===== config.mk =====
export PLATFORM = asap7
export DESIGN_NAME = ddr_crc_arbiter
export DESIGN_NICKNAME = d
export VERILOG_FILES = /design/src/rtl/ddr_crc_arbiter_pkg.sv /design/src/rtl/ddr_crc_arbiter_rr.sv /design/src/rtl/ddr_crc_arbiter.sv
export SDC_FILE = /design/constraint.sdc
export NUM_CORES = 1
export LEC_CHECK = 0
export BUFFER_PORTS_ARGS = -buffer_cell BUFx3_ASAP7_75t_R
export CAP_MARGIN = 40
export CORE_AREA = 1 1 9.5 5.5
export CORNER = TC
export DETAILED_ROUTE_END_ITERATION = 10
export DIE_AREA = 0 0 10.5 6.5
export GPL_ROUTABILITY_DRIVEN = 0
export PLACE_DENSITY = 0.78
export REMOVE_ABC_BUFFERS = 1
export SYNTH_ARGS = -nofsm -noshare
export SYNTH_HDL_FRONTEND = slang
export SYNTH_SLANG_ARGS = --single-unit
export TNS_END_PERCENT = 100

===== constraint.sdc =====
# times in ps, capacitances in fF
create_clock -name i_sys_clk -period 305 [get_ports i_sys_clk]
set_clock_uncertainty 20 [all_clocks]
set_input_delay 61 -clock i_sys_clk [delete_from_list [all_inputs] [get_ports i_sys_clk]]
set_output_delay 61 -clock i_sys_clk [all_outputs]
set_load 2 [all_outputs]

===== src/rtl/ddr_crc_arbiter_pkg.sv =====
// ddr_crc_arbiter_pkg: shared CRC constants, arbiter FSM states and the serial CRC step function
package ddr_crc_arbiter_pkg;
  localparam logic [4:0] CRC5_POLY = 5'h05;
  localparam logic [4:0] CRC5_SEED = 5'h1F;
  typedef enum logic [1:0] {ARB_IDLE, ARB_LOCK, ARB_DONE} arb_state_t;
  // MSB-first LFSR over the low data_w bits; crc_w <= 32 and data_w <= 64
  function automatic logic [31:0] crc5_next(input logic [31:0] crc, input logic [63:0] data,
                                            input int crc_w, input int data_w, input logic [31:0] poly);
    logic [31:0] c;
    logic [31:0] mask;
    logic fb;
    c = crc;
    mask = (32'd1 << crc_w) - 32'd1;
    for (int i = 63; i >= 0; i--) begin
      if (i < data_w) begin
        fb = c[crc_w-1] ^ data[i];
        c = ((c << 1) ^ (fb ? poly : 32'd0)) & mask;
      end
    end
    return c;
  endfunction
endpackage


===== src/rtl/ddr_crc_arbiter_rr.sv =====
// ddr_crc_arbiter_rr: combinational rotating-priority arbiter, first requester at or after ptr wins
module ddr_crc_arbiter_rr #(
  parameter int N_CH = 2,
  parameter int IW = 1
) (
  input  logic [N_CH-1:0] req,
  input  logic [IW-1:0]   ptr,
  output logic [N_CH-1:0] grant,
  output logic [IW-1:0]   idx,
  output logic            any
);
  always_comb begin
    grant = '0;
    idx = '0;
    any = 1'b0;
    for (int i = 0; i < N_CH; i++) begin
      if (!any && req[(int'(ptr) + i) % N_CH]) begin
        any = 1'b1;
        grant[(int'(ptr) + i) % N_CH] = 1'b1;
        idx = IW'((int'(ptr) + i) % N_CH);
      end
    end
  end
endmodule


===== src/rtl/ddr_crc_arbiter.sv =====
// ddr_crc_arbiter: CRC engine shared by N_CH HDR-DDR requesters with round-robin per-frame grant lock
module ddr_crc_arbiter
  import ddr_crc_arbiter_pkg::*;
#(
  parameter int N_CH = 2,
  parameter int DATA_W = 8,
  parameter int CRC_W = 5,
  parameter logic [CRC_W-1:0] CRC_POLY = CRC_W'(CRC5_POLY),
  parameter logic [CRC_W-1:0] CRC_SEED = CRC_W'(CRC5_SEED)
) (
  input  logic                     i_sys_clk,
  input  logic                     i_sys_rst,
  input  logic [N_CH-1:0]          i_ch_en,
  input  logic [N_CH-1:0]          i_ch_data_valid,
  input  logic [N_CH-1:0]          i_ch_last_byte,
  input  logic [N_CH*DATA_W-1:0]   i_ch_data,
  input  logic                     i_ddrccc_abort,
  output logic [N_CH-1:0]          o_ch_grant,
  output logic                     o_crc_busy,
  output logic [CRC_W-1:0]         o_txrx_crc_value,
  output logic                     o_txrx_crc_valid,
  output logic [N_CH-1:0]          o_ch_err
);
  localparam int IW = N_CH > 1 ? $clog2(N_CH) : 1;
  arb_state_t state, state_d;
  logic [N_CH-1:0] grant, grant_d, win_grant, err, err_d;
  logic [IW-1:0] ptr, ptr_d, owner, owner_d, win_idx;
  logic [CRC_W-1:0] crc, crc_d;
  logic [DATA_W-1:0] own_data;
  logic win_any;

  ddr_crc_arbiter_rr #(.N_CH(N_CH), .IW(IW)) u_rr (
    .req(i_ch_en), .ptr(ptr), .grant(win_grant), .idx(win_idx), .any(win_any)
  );

  assign own_data = i_ch_data[owner*DATA_W +: DATA_W];

  always_comb begin
    state_d = state;
    grant_d = grant;
    owner_d = owner;
    ptr_d = ptr;
    crc_d = crc;
    // only the locked owner may stream; every other valid beat is flagged and dropped
    err_d = (N_CH == 1) ? '0 : i_ch_data_valid & ~((state == ARB_LOCK) ? grant : '0);
    if (i_ddrccc_abort) begin
      state_d = ARB_IDLE;
      grant_d = '0;
      crc_d = CRC_SEED;
    end else if (state == ARB_IDLE) begin
      if (win_any) begin
        state_d = ARB_LOCK;
        grant_d = win_grant;
        owner_d = win_idx;
        ptr_d = (win_idx == IW'(N_CH - 1)) ? '0 : win_idx + 1'b1;
      end
    end else if (state == ARB_LOCK) begin
      if (!i_ch_en[owner]) begin
        state_d = ARB_IDLE;
        grant_d = '0;
        crc_d = CRC_SEED;
      end else if (i_ch_data_valid[owner]) begin
        crc_d = CRC_W'(crc5_next(32'(crc), 64'(own_data), CRC_W, DATA_W, 32'(CRC_POLY)));
        state_d = i_ch_last_byte[owner] ? ARB_DONE : ARB_LOCK;
        grant_d = i_ch_last_byte[owner] ? '0 : grant;
      end
    end else begin
      state_d = ARB_IDLE;
      crc_d = CRC_SEED;
    end
  end

  always_ff @(posedge i_sys_clk) begin
    if (!i_sys_rst) begin
      state <= ARB_IDLE;
      grant <= '0;
      ptr <= '0;
      owner <= '0;
      crc <= CRC_SEED;
      err <= '0;
    end else begin
      state <= state_d;
      grant <= grant_d;
      ptr <= ptr_d;
      owner <= owner_d;
      crc <= crc_d;
      err <= err_d;
    end
  end

  assign o_ch_grant = grant;
  assign o_crc_busy = state == ARB_LOCK;
  assign o_txrx_crc_value = crc;
  assign o_txrx_crc_valid = state == ARB_DONE;
  assign o_ch_err = err;
endmodule


# Word level (Yosys, flattened, before mapping)
# Index checks and enable logic that the tools add are counted.
[classes] n_eq_ne=7 n_mul=0 shifts=1 n_lt_le_gt_ge=5 n_div=0 addsub=2 muxes=46 n_reduce_logical=11 bitwise=23
[op_table] op="$xor A5 B3 Y5" count=8
[op_table] op="$mux W2" count=15
[op_table] op="$mux W3" count=8
[op_table] op="$mux W1" count=18
[op_table] op="$shiftx A16 B5 Y8" count=1
[op_table] op="$mux W5" count=3
[op_table] op="$ne A3 B2 Y1 const B" count=3
[op_table] op="$xor A1 B1 Y1" count=8
[op_table] op="$lt A1 B2 Y1 const B" count=2
[op_table] op="$ne A4 B3 Y1 const B" count=1
[op_table] op="$reduce_and A2 Y1" count=2
[op_table] op="$reduce_and A4 Y1" count=1
[op_table] op="$logic_and A1 B1 Y1" count=3
[op_table] op="$lt A2 B3 Y1 const B" count=1
[op_table] op="$not A1 Y1" count=3
[op_table] op="$reduce_and A3 Y1" count=1
[op_table] op="$add A1 B1 Y1 const B" count=2
[op_table] op="$and A2 B2 Y2" count=1
[op_table] op="$demux W1 S1" count=2
[op_table] op="$eq A2 B1 Y1 const B" count=1
[op_table] op="$eq A2 B2 Y1 const B" count=1
[op_table] op="$ge A2 B1 Y1 const B" count=1
[op_table] op="$logic_not A2 Y1" count=1
[op_table] op="$ne A2 B1 Y1 const B" count=1
[op_table] op="other kinds (7)" count=7
[word_totals] reg_bits=13 wordCells=101 mem_bits_ro=0 ramBits=0 latchBits=0 memories=0 input_bits=25

# Longest topological paths before layout
# Gate-level depths: netlist of the first run.
[logic_depth] word_depth=28 depth_mapped=8

# Modules after synthesis
# Synthesis of the first run repeated with hierarchy kept, for this count alone.
[hier_totals] cells_unflattened=118 hier_area_um2=14.580
[modules_own_cells] module="ddr_crc_arbiter" cells_each=113 area_each_um2=14.113 instances=1
[modules_own_cells] module="ddr_crc_arbiter_rr" cells_each=5 area_each_um2=0.467 instances=1

# Worst setup path before layout of the first run
# No wires, ideal clock.
[synth_timing] kind="flip-flop to flip-flop" start="register owner" end="register crc[2], in the netlist o_txrx_crc_value[2]" stages_incl_launch_ff=9 t_required_ps=264.9 arrival_time_ps=258.5 path_buffers=1 slack_ps=6.4 setup_time_ps=20.1 synth_period_minus_slack_ps=298.6 cell_sequence="DFFHQNx1 > BUFx6f > AND2x2 > AO21x1 > XNOR2x1 > XNOR2x2 > XNOR2x1 > NAND3x1 > AND3x2"
[synth_between] elab_chain_cells=17
[synth_rtl] item="start: declaration" line="ddr_crc_arbiter.sv:27" text="logic [IW-1:0] ptr, ptr_d, owner, owner_d, win_idx;"
[synth_rtl] item="start signal: assignment" line="ddr_crc_arbiter.sv:85" text="owner <= owner_d;"
[synth_rtl] item="$shiftx A16 B5 Y8" line="ddr_crc_arbiter.sv:36" text="assign own_data = i_ch_data[owner*DATA_W +: DATA_W];"
[synth_rtl] item="$xor A1 B1 Y1" line="ddr_crc_arbiter_pkg.sv:16" text="fb = c[crc_w-1] ^ data[i];"
[synth_rtl] item="$mux W3" line="ddr_crc_arbiter_pkg.sv:17" text="c = ((c << 1) ^ (fb ? poly : 32'd0)) & mask;"
[synth_rtl] item="$xor A5 B3 Y5 (3 in a row)" line="ddr_crc_arbiter_pkg.sv:17"
[synth_rtl] item="$xor A1 B1 Y1" line="ddr_crc_arbiter_pkg.sv:16"
[synth_rtl] item="$mux W3" line="ddr_crc_arbiter_pkg.sv:17"
[synth_rtl] item="$xor A5 B3 Y5 (3 in a row)" line="ddr_crc_arbiter_pkg.sv:17"
[synth_rtl] item="$xor A1 B1 Y1" line="ddr_crc_arbiter_pkg.sv:16"
[synth_rtl] item="$mux W3" line="ddr_crc_arbiter_pkg.sv:17"
[synth_rtl] item="$xor A5 B3 Y5" line="ddr_crc_arbiter_pkg.sv:17"
[synth_rtl] item="$mux W5" line="ddr_crc_arbiter.sv:62" text="end else if (i_ch_data_valid[owner]) begin"
[synth_rtl] item="$mux W5" line="ddr_crc_arbiter.sv:58" text="if (!i_ch_en[owner]) begin"
[synth_rtl] item="$mux W5" line="ddr_crc_arbiter.sv:57" text="end else if (state == ARB_LOCK) begin"
[synth_rtl] item="end signal: assignment" line="ddr_crc_arbiter.sv:86" text="crc <= crc_d;"
[synth_rtl] item="end: declaration" line="ddr_crc_arbiter.sv:28" text="logic [CRC_W-1:0] crc, crc_d;"
# Several ways; a longest one is shown, not always the timed one. The select of a mux whose other input is x is not followed.
# A chain may end at the register's enable or synchronous reset.

# Worst setup path after layout of the first run
[layout_timing] start="register owner" end="register crc[3], in the netlist o_txrx_crc_value[3]"
[layout_between] elab_chain_cells=18
[layout_rtl] item="$shiftx A16 B5 Y8" line="ddr_crc_arbiter.sv:36"
[layout_rtl] item="$xor A1 B1 Y1" line="ddr_crc_arbiter_pkg.sv:16"
[layout_rtl] item="$mux W3" line="ddr_crc_arbiter_pkg.sv:17"
[layout_rtl] item="$xor A5 B3 Y5 (3 in a row)" line="ddr_crc_arbiter_pkg.sv:17"
[layout_rtl] item="$xor A1 B1 Y1" line="ddr_crc_arbiter_pkg.sv:16"
[layout_rtl] item="$mux W3" line="ddr_crc_arbiter_pkg.sv:17"
[layout_rtl] item="$xor A5 B3 Y5 (3 in a row)" line="ddr_crc_arbiter_pkg.sv:17"
[layout_rtl] item="$xor A1 B1 Y1" line="ddr_crc_arbiter_pkg.sv:16"
[layout_rtl] item="$mux W3" line="ddr_crc_arbiter_pkg.sv:17"
[layout_rtl] item="$xor A5 B3 Y5 (2 in a row)" line="ddr_crc_arbiter_pkg.sv:17"
[layout_rtl] item="$mux W5" line="ddr_crc_arbiter.sv:62"
[layout_rtl] item="$mux W5" line="ddr_crc_arbiter.sv:58"
[layout_rtl] item="$mux W5" line="ddr_crc_arbiter.sv:57"
# Several ways; a longest one is shown, not always the timed one. The select of a mux whose other input is x is not followed.

==> reports/results.ini, run 1 <==
[critical_path]
cp_top_family=XOR/XNOR gates
crit_fanout=5
worstPathCellList=BUFx3 > AND2x2 > AO21x1 > XNOR2x2 > XNOR2x1 > XNOR2x1 > OR3x1 > AND3x2
crit_path_start_kind=register
critPathSlowestCell=DFFHQNx1
cp_num_buf_inv=1
cp_common_cell=XNOR2x1
crit_path_max_incr_delay_ps=69
critPathCaptureType=register
cp.required_ps=318
cp.arrival_ps=319
critical_path_class=reg2reg

[placed_design]
post_dp_cell_area_um2=18.3
portBuffers=35
dp.cells=185
dpl.hpwl_um=265
place_ws_ps=-7.05

[cells_and_area]
finalNetCount=184
area_delta_synth_final_pct=32.6
stdcell_count=190
stdcell_area_um2=18.7
drive_above_1_share=0.525
antenna_cells=0

[global_routing]
overflow=0
grt_max_degree=11
grt_pass1_vias=1108
grt_use_total=0.0605
m3_usage=0.106
globalRoutem2Util=0.144
grt.busiest_layer=M2
grt_util_m4=0.0290
grt_pass1_wl_um=515

[timing]
min_period_over_period=1.00
timing.final.hold_violations=0
period_minus_slack_ps=306
slew_violations=0
finalSetupTns_ps=-0.788
rsz0062_at_grt=yes
relSlewSlack=0.824
setup_viol_count_final=1
fmax_ghz=3.27
setup_ws_ps=-0.788
tightest_slew_ps=56.5

[floorplanning]
rows=16
fp.dieArea_um2=68.3
die_w_um=10.5
die_y_um=6.50
start_util=0.387
coreArea_um2=36.4
io_pins=36

[drt]
ant_nets=0
detail_route.wirelength_um=315
num_vias=1130
dr.pass1.iters=3
wl_per_cell_um=1.66
drtIter0Drc=28
drc_errors=0
viasPerCell=5.95

[outcome]
outcome=complete, but fails checks
violations=negative setup slack

[synth]
ys_warn_count=1
ys_seq_elements=13
syn-cell-area_um2=14.1
synth_cell_types=27
postSynthCellCount=115
ys_seq_area_frac=0.269
synth.avg_cell_area_um2=0.122

[clock_tree]
htreeDepth=1
cts_sinks=13
clkLatencyLatePin_ps=42
cts_made_buffers=3
cts_root_buffer=BUFx2
cts.clk_slew.worst_paths_ps=24
tritoncts=built
clk_path_buf_depth=2

[min_path]
hp-class=in2reg

[power_and_ir_drop]
power.density_nw_per_um2=7570
p_leak_nw=17.1
vdd_drop_max_v=0.00197

[run]
cap_violations=0

-- worst register-to-register path: cells and delay by family (launching register included) --
| kind | cells | stage delay [ps] |
|---|---|---|
| DFF | 1 | 69 |
| xor gates and xnor gates | 3 | 88 |
| and+or+nand+nor | 3 | 67 |
| buffers and inverters | 1 | 31 |
| AOI/OAI and AO/OA | 1 | 23 |
-- cell type report --
type | instances | area, um2
clock buffer | 4 | 0.292
fill | 211 | 17.7
inverter | 20 | 0.904
multi-input combinational | 81 | 9.24
sequential | 13 | 3.79
tap | 32 | 0.933
timing repair buffer | 40 | 3.50
-- power breakdown --
group | switching, mW | internal [mW] | leakage (nW)
Clock | 0.0166 | 0.0133 | 0.273
Combinational | 0.0258 | 0.0319 | 14.0
Sequential | 0.00159 | 0.0521 | 2.85
Total | 0.0439 | 0.0973 | 17.1
-- cells by family (layout without fill, tap and decap cells) --
| group | count (synthesis) | in the layout | share of synthesized area |
|---|---|---|---|
| simple gates | 40 | 40 | 0.276 |
| compound gates | 24 | 24 | 0.182 |
| buf+inv | 21 | 64 | 0.0746 |
| xor+xnor | 17 | 17 | 0.198 |
| flops | 13 | 13 | 0.269 |
-- layout by cell type (no fill, tap or decap) --
| master | netlist | final |
|---|---|---|
| BUFx3 | 0 | 40 |
| INVx1 | 18 | 18 |
| DFFHQNx1 | 13 | 13 |
| XNOR2x2 | 12 | 12 |
| AND2x2 | 11 | 11 |
| AO21x1 | 9 | 9 |
| NAND2x1 | 6 | 6 |
| OA211x2 | 6 | 6 |
| NOR2x1 | 5 | 5 |
| XNOR2x1 | 4 | 4 |
| OR3x1 | 4 | 4 |
| AND3x1 | 4 | 4 |
| BUFx2 | 0 | 4 |
| INVx2 | 2 | 2 |
| AND5x1 | 2 | 2 |
| AOI21x1 | 2 | 2 |
| OR4x1 | 2 | 2 |
| NAND3x1 | 2 | 2 |
| AND3x2 | 2 | 2 |
| AND2x4 | 1 | 1 |
| AO21x2 | 1 | 1 |
| NAND2x2 | 1 | 1 |
| OAI21x1 | 1 | 1 |
| AO22x1 | 2 | 1 |
| AO32x1 | 1 | 1 |
| XOR2x2 | 1 | 1 |
| AO22x2 | 0 | 1 |
| OA21x2 | 1 | 1 |
| OAI22x1 | 1 | 1 |
-- synth_stat cells, drive strengths merged --
library cell,instances,area share
AND5,2,0.017
NAND3,2,0.023
OAI22,1,0.010
AOI21,2,0.017
XOR2,1,0.011
AO21,10,0.063
OR3,4,0.025
BUF,1,0.010
NOR2,5,0.031
AO22,2,0.019
NAND2,7,0.048
AND3,6,0.039
OAI21,1,0.0083
INV,20,0.064
XNOR2,16,0.19
AND2,12,0.079
AO32,1,0.0083
OA21,1,0.0073
DFFHQN,13,0.27
OR4,2,0.015
OA211,6,0.050
-- sequential cells by signal, indices dropped and copies added (netlist names) --
name	flops
o_txrx_crc_value	5
state	2
ptr	1
o_ch_err	2
owner	1
o_ch_grant	2
-- final timing paths --
check	from	endpoint	slack (ps)	cells after the start
setup / recovery	owner	o_txrx_crc_value[3]	-0.8	8
hold / removal	i_ch_data_valid[1]	o_ch_err[1]	33	2
setup reg to reg	owner	o_txrx_crc_value[3]	-0.8	8
hold reg to reg	o_txrx_crc_value[4]	o_txrx_crc_value[4]	54	2
-- repair_timing --
item | CTS | global route
pin swaps | 5 | 2
hold buffers | 0 | 0
gates resized for setup | 1 | 0
setup buffers | 1 | 0
gates cloned | 0 | 0
endpoints found under the hold margin | 0 | 0
setup endpoints to repair | 3 | 4
-- per-stage QoR --
stage / power (mW) / hold slack [ps] / utilization
final: 0.141 / 32.7 / 0.513
after global routing: 0.146 / 31.6 / 0.513
after CTS: 0.142 / 32.0 / 0.513
after detailed placement: 0.112 / 53.4 / 0.502
after global placement: 0.112 / 52.5 / 0.502
after floorplan: 0.0972 / 50.1 / -
-- layer usage --
layer	wire, um	share of wire
M5	17	0.054
M2	126	0.40
M3	132	0.42
M4	39	0.12
M6	0	0
M7	0	0
Note: power is estimated with default switching activity, not from simulation.
==> run 2: changes to the inputs <==
--- a/config.mk
+++ b/config.mk
@@ -7,12 +7,13 @@
 export LEC_CHECK = 0
 export BUFFER_PORTS_ARGS = -buffer_cell BUFx3_ASAP7_75t_R
 export CAP_MARGIN = 40
-export CORE_AREA = 1 1 9.5 5.5
+export CORE_AREA = 2 2 10.5 6.5
 export CORNER = TC
 export DETAILED_ROUTE_END_ITERATION = 10
-export DIE_AREA = 0 0 10.5 6.5
+export DIE_AREA = 0 0 12.5 8.5
 export GPL_ROUTABILITY_DRIVEN = 0
-export PLACE_DENSITY = 0.78
+export PLACE_DENSITY = 0.75
+export RECOVER_POWER = 50
 export REMOVE_ABC_BUFFERS = 1
 export SYNTH_ARGS = -nofsm -noshare
 export SYNTH_HDL_FRONTEND = slang
==> constraint.sdc (replaced) <==
# times in ps, capacitances in fF
create_clock -name i_sys_clk -period 360 [get_ports i_sys_clk]
set_clock_uncertainty 20 [all_clocks]
set_input_delay 72 -clock i_sys_clk [delete_from_list [all_inputs] [get_ports i_sys_clk]]
set_output_delay 72 -clock i_sys_clk [all_outputs]
set_load 2 [all_outputs]
==> run 2 against run 1 <==
  * The run now ends clean
  * Clock power down 13%
  * Die area up 56%
  * Critical path depth down 1
  * Sequential share of layout area up 0.66 points
  * Highest routed layer unchanged
  * Cell count decreased by 2.6%
==> reports/results.ini, run 2 (synthesis gave the netlist of run 1 again) <==
[outcome]
outcome=finished, final reports clean

[timing]
fmax_ghz=2.95
slew_violations=0
rsz0062_at_grt=no
tightest_slew_ps=95.1
relSlewSlack=0.703
timing.final.hold_violations=0
fin_hold_ws_ps=43.5
period_minus_slack_ps=339
min_period_over_period=0.942
finalSetupTns_ps=0
setup_viol_count_final=0

[clock_tree]
postCtsSetupBuffers=0
post_cts_resized=0
cts_hold_buf=0
tritoncts=built
htreeDepth=1
cts_made_buffers=3
cts.clk_slew.worst_paths_ps=24
clk_path_buf_depth=2
cts_root_buffer=BUFx2
clkLatencyLatePin_ps=43
cts_sinks=13

[run]
cap_violations=0

[drt]
ant_nets=0
wl_per_cell_um=1.91
num_vias=1101
detail_route.wirelength_um=353
dr.pass1.iters=3
viasPerCell=5.95
drc_errors=0
drtIter0Drc=26

[floorplanning]
io_pins=36
start_util=0.387
coreArea_um2=36.4
die_y_um=8.50
rows=16
fp.dieArea_um2=106
die_w_um=12.5

[global_routing]
grt_pass1_vias=1127
grt_pass1_wl_um=557
grt_max_degree=13
grt_use_total=0.0427
overflow=0

[cells_and_area]
drive_above_1_share=0.497
final_cell_mix=27 x BUFx3, 19 x INVx1, 13 x DFFHQNx1
final_common_cell=BUFx3
antenna_cells=0
largest_reg_flops=5
area_delta_synth_final_pct=28.5
fin_util=0.497
finalNetCount=179

[critical_path]
cp_top_family=XOR/XNOR gates
crit_path_max_incr_delay_ps=93
cp.required_ps=372
cp_num_buf_inv=1
critPathCaptureType=register
cp.arrival_ps=351
reg2regPathDepth=7
cp_common_cell=XNOR2x2
worstPathCellList=INVx2 > AO21x1 > XNOR2x2 > XNOR2x2 > XNOR2x1 > NAND3x1 > AND3x2
crit_path_start_kind=register
critical_path_class=reg2reg
crit_fanout=12
critPathSlowestCell=DFFHQNx1
crit_cells=7

[power_and_ir_drop]
power_frac_seq=0.389
power.density_nw_per_um2=6550
switching_share=0.317
p_int_mw=0.0808
pwr-share-clk=0.218
p_leak_nw=15.7
switchingPower_mw=0.0376
vdd_drop_max_v=0.00150
combPwrFrac=0.393

[min_path]
hp-class=in2reg
whs_path_depth=2

[placed_design]
portBuffers=35
dpl.hpwl_um=303

[run 2: metrics by stage]
stage | cell area, um2 | power, mW | setup WS (ps) | std cells
finish | 18.1 | 0.118 | 21.0 | 185
global route | 18.1 | 0.122 | 10.2 | 185
CTS | 18.2 | 0.119 | 21.3 | 185
detailed placement | 17.9 | 0.0945 | 18.2 | 181
global placement | 17.9 | 0.0939 | 27.4 | 181
floorplan | 13.9 | 0.0824 | 40.8 | 114
[run 2: metal layers]
metal  wire length, um  vias to the layer above  global-route usage
M6                   0                        0                   0
M4                  36                       26              0.0218
M2                 143                      557              0.0961
M7                   0                        -                   0
M3                 138                       69              0.0692
M1                   -                      449                   -
M5                  35                        0              0.0241
[run 2: final cells by class]
class                   instances  area [um2]
repair buffers                 35        2.95
flip-flops and latches         13        3.79
inverters                      20       0.889
clock buffers                   4       0.292
multi-input cells              81        9.23
well taps                      32       0.933
fillers                       207        18.3
[run 2: power by group through the flow]
stage          registers (mW)  logic (mW)  clock network, mW
2_1_floorplan          0.0475      0.0348                  0
3_3_place_gp           0.0477      0.0461                  0
3_5_place_dp           0.0478      0.0467                  0
4_1_cts                0.0461      0.0469             0.0261
5_1_grt                0.0462      0.0485             0.0276
6_report               0.0460      0.0465             0.0259
[run 2: final timing paths]
check,from,end,slack (ps)
setup / recovery,owner,o_txrx_crc_value[2],21
hold / removal,i_ch_data_valid[1],o_ch_err[1],44
setup reg to reg,owner,o_txrx_crc_value[2],21
hold reg to reg,o_txrx_crc_value[4],o_txrx_crc_value[4],53
==> run 3: changes to the inputs <==
==> constraint.sdc (replaced) <==
# times in ps, capacitances in fF
create_clock -name i_sys_clk -period 340 [get_ports i_sys_clk]
set_clock_uncertainty 20 [all_clocks]
set_input_delay 68 -clock i_sys_clk [delete_from_list [all_inputs] [get_ports i_sys_clk]]
set_output_delay 68 -clock i_sys_clk [all_outputs]
set_load 2 [all_outputs]
==> run 3 against run 2 <==
  * Die area is the same
  * Final area grew 0.56%
  * Combinational power grew 7.7%
  * Via count grew 3.8%
  * Global-route usage shrank 0.27 points
  * Register-to-register slack lost 13 ps
  * Non-clock buffer count grew 1
  * Critical endpoint is now o_txrx_crc_value[3]
  * Highest routed layer unchanged
==> reports/results.ini, run 3 (synthesis gave the netlist of run 1 again) <==
[clock_tree]
htreeDepth=1
cts_sinks=13
cts_made_buffers=3
cts_root_buffer=BUFx2
cts.clk_slew.worst_paths_ps=23
cts_hold_buf=0
postCtsSetupBuffers=0
post_cts_resized=0
tritoncts=built
clkLatencyLatePin_ps=42
clk_path_buf_depth=2

[drt]
detail_route.wirelength_um=341
wl_m4_um=37
wl_m2_um=146
drc_errors=0
ant_nets=0
dr.pass1.iters=2
num_vias=1143
wl_per_cell_um=1.83
drtIter0Drc=6
viasPerCell=6.15
m3_length_um=125

[cells_and_area]
antenna_cells=0
final_cell_mix=29 x BUFx3, 19 x INVx1, 13 x DFFHQNx1
stdcell_area_um2=18.2
finalNetCount=180
area_delta_synth_final_pct=29.2
final_common_cell=BUFx3
largest_reg_flops=5
drive_above_1_share=0.500
nFillCells=198

[min_path]
hp-class=in2reg
whs_path_depth=2
hold_start=i_ch_data_valid[1]
whs_endpoint=o_ch_err[1]

[timing]
fmax_ghz=3.01
finalSetupTns_ps=0
period_minus_slack_ps=332
tightest_slew_ps=70.3
setup_viol_count_final=0
min_period_over_period=0.978
rsz0062_at_grt=no
timing.final.hold_violations=0
slew_violations=0
relSlewSlack=0.780

[global_routing]
grt_util_m4=0.0218
grt_pass1_wl_um=522
grt_use_total=0.0400
m3_usage=0.0592
grt.busiest_layer=M2
grt_max_degree=11
grt_pass1_vias=1081
overflow=0
globalRoutem2Util=0.0960

[power_and_ir_drop]
power.density_nw_per_um2=6860
p_leak_nw=15.9
vdd_drop_max_v=0.00166

[critical_path]
r2r_start=owner
crit_path_max_incr_delay_ps=79
worstPathCellList=BUFx3 > AND2x4 > AO21x2 > NAND2x2 > OAI21x1 > OR4x1 > OR3x1 > AND3x2
cp.arrival_ps=352
crit_path_start_kind=register
critPathCaptureType=register
crit_fanout=9
cp.required_ps=360
r2r_end=o_txrx_crc_value[3]
cp-startpoint=owner
cp_top_family=simple AND/OR/NAND/NOR gates
reg2regPathDepth=8
critical_path_class=reg2reg
cp_num_buf_inv=1
critPathSlowestCell=DFFHQNx1
timing.reg2reg.setup_slack_ps=8

[floorplanning]
fp.dieArea_um2=106
rows=16
die_w_um=12.5
die_y_um=8.50
start_util=0.387
io_pins=36
coreArea_um2=36.4

[placed_design]
portBuffers=35
dpl.hpwl_um=292
post_dp_cell_area_um2=18.0

[outcome]
outcome=finished, final reports clean

[run]
cap_violations=0

-- run 3: worst max path at each step --
stage | endpoint | cells past startpoint | slack [ps]
6_report | o_txrx_crc_value[3] | 8 | 8
4_1_cts | o_txrx_crc_value[3] | 8 | 12
2_1_floorplan | o_txrx_crc_value[2] | 7 | 21
3_3_place_gp | o_txrx_crc_value[2] | 8 | 21
3_5_place_dp | o_txrx_crc_value[2] | 8 | 16
5_1_grt | o_txrx_crc_value[2] | 8 | 2
-- run 3: report_power, final --
group / internal, mW / switching (mW)
combinational: 0.0272 / 0.0229
clock: 0.0119 / 0.0143
sequential: 0.0467 / 0.00170
-- run 3: routing by layer --
metal  vias up  part of all wire
M3          77              0.37
M2         586              0.43
M4          28              0.11
M6           0                 0
M7           -                 0
M1         452                 -
M5           0             0.094
-- run 3: per-stage QoR --
step	setup WS [ps]	hold WS (ps)	total power, mW	std cells	utilization
finish	7.53	39.9	0.125	186	0.500
global route	2.20	38.0	0.129	186	0.500
CTS	12.1	39.2	0.126	186	0.503
detailed placement	16.1	55.4	0.100	182	0.495
global placement	20.9	58.4	0.0999	182	0.495
floorplan	20.8	50.1	0.0872	114	-
-- run 3: layout make-up --
cell class	instances	area [um2]	area share
Multi-Input combinational cell	81	9.23	0.508
Clock buffer	4	0.292	0.0160
Timing Repair Buffer	36	3.05	0.168
Tap cell	32	0.933	0.0513
Inverter	20	0.889	0.0489
Sequential cell	13	3.79	0.208
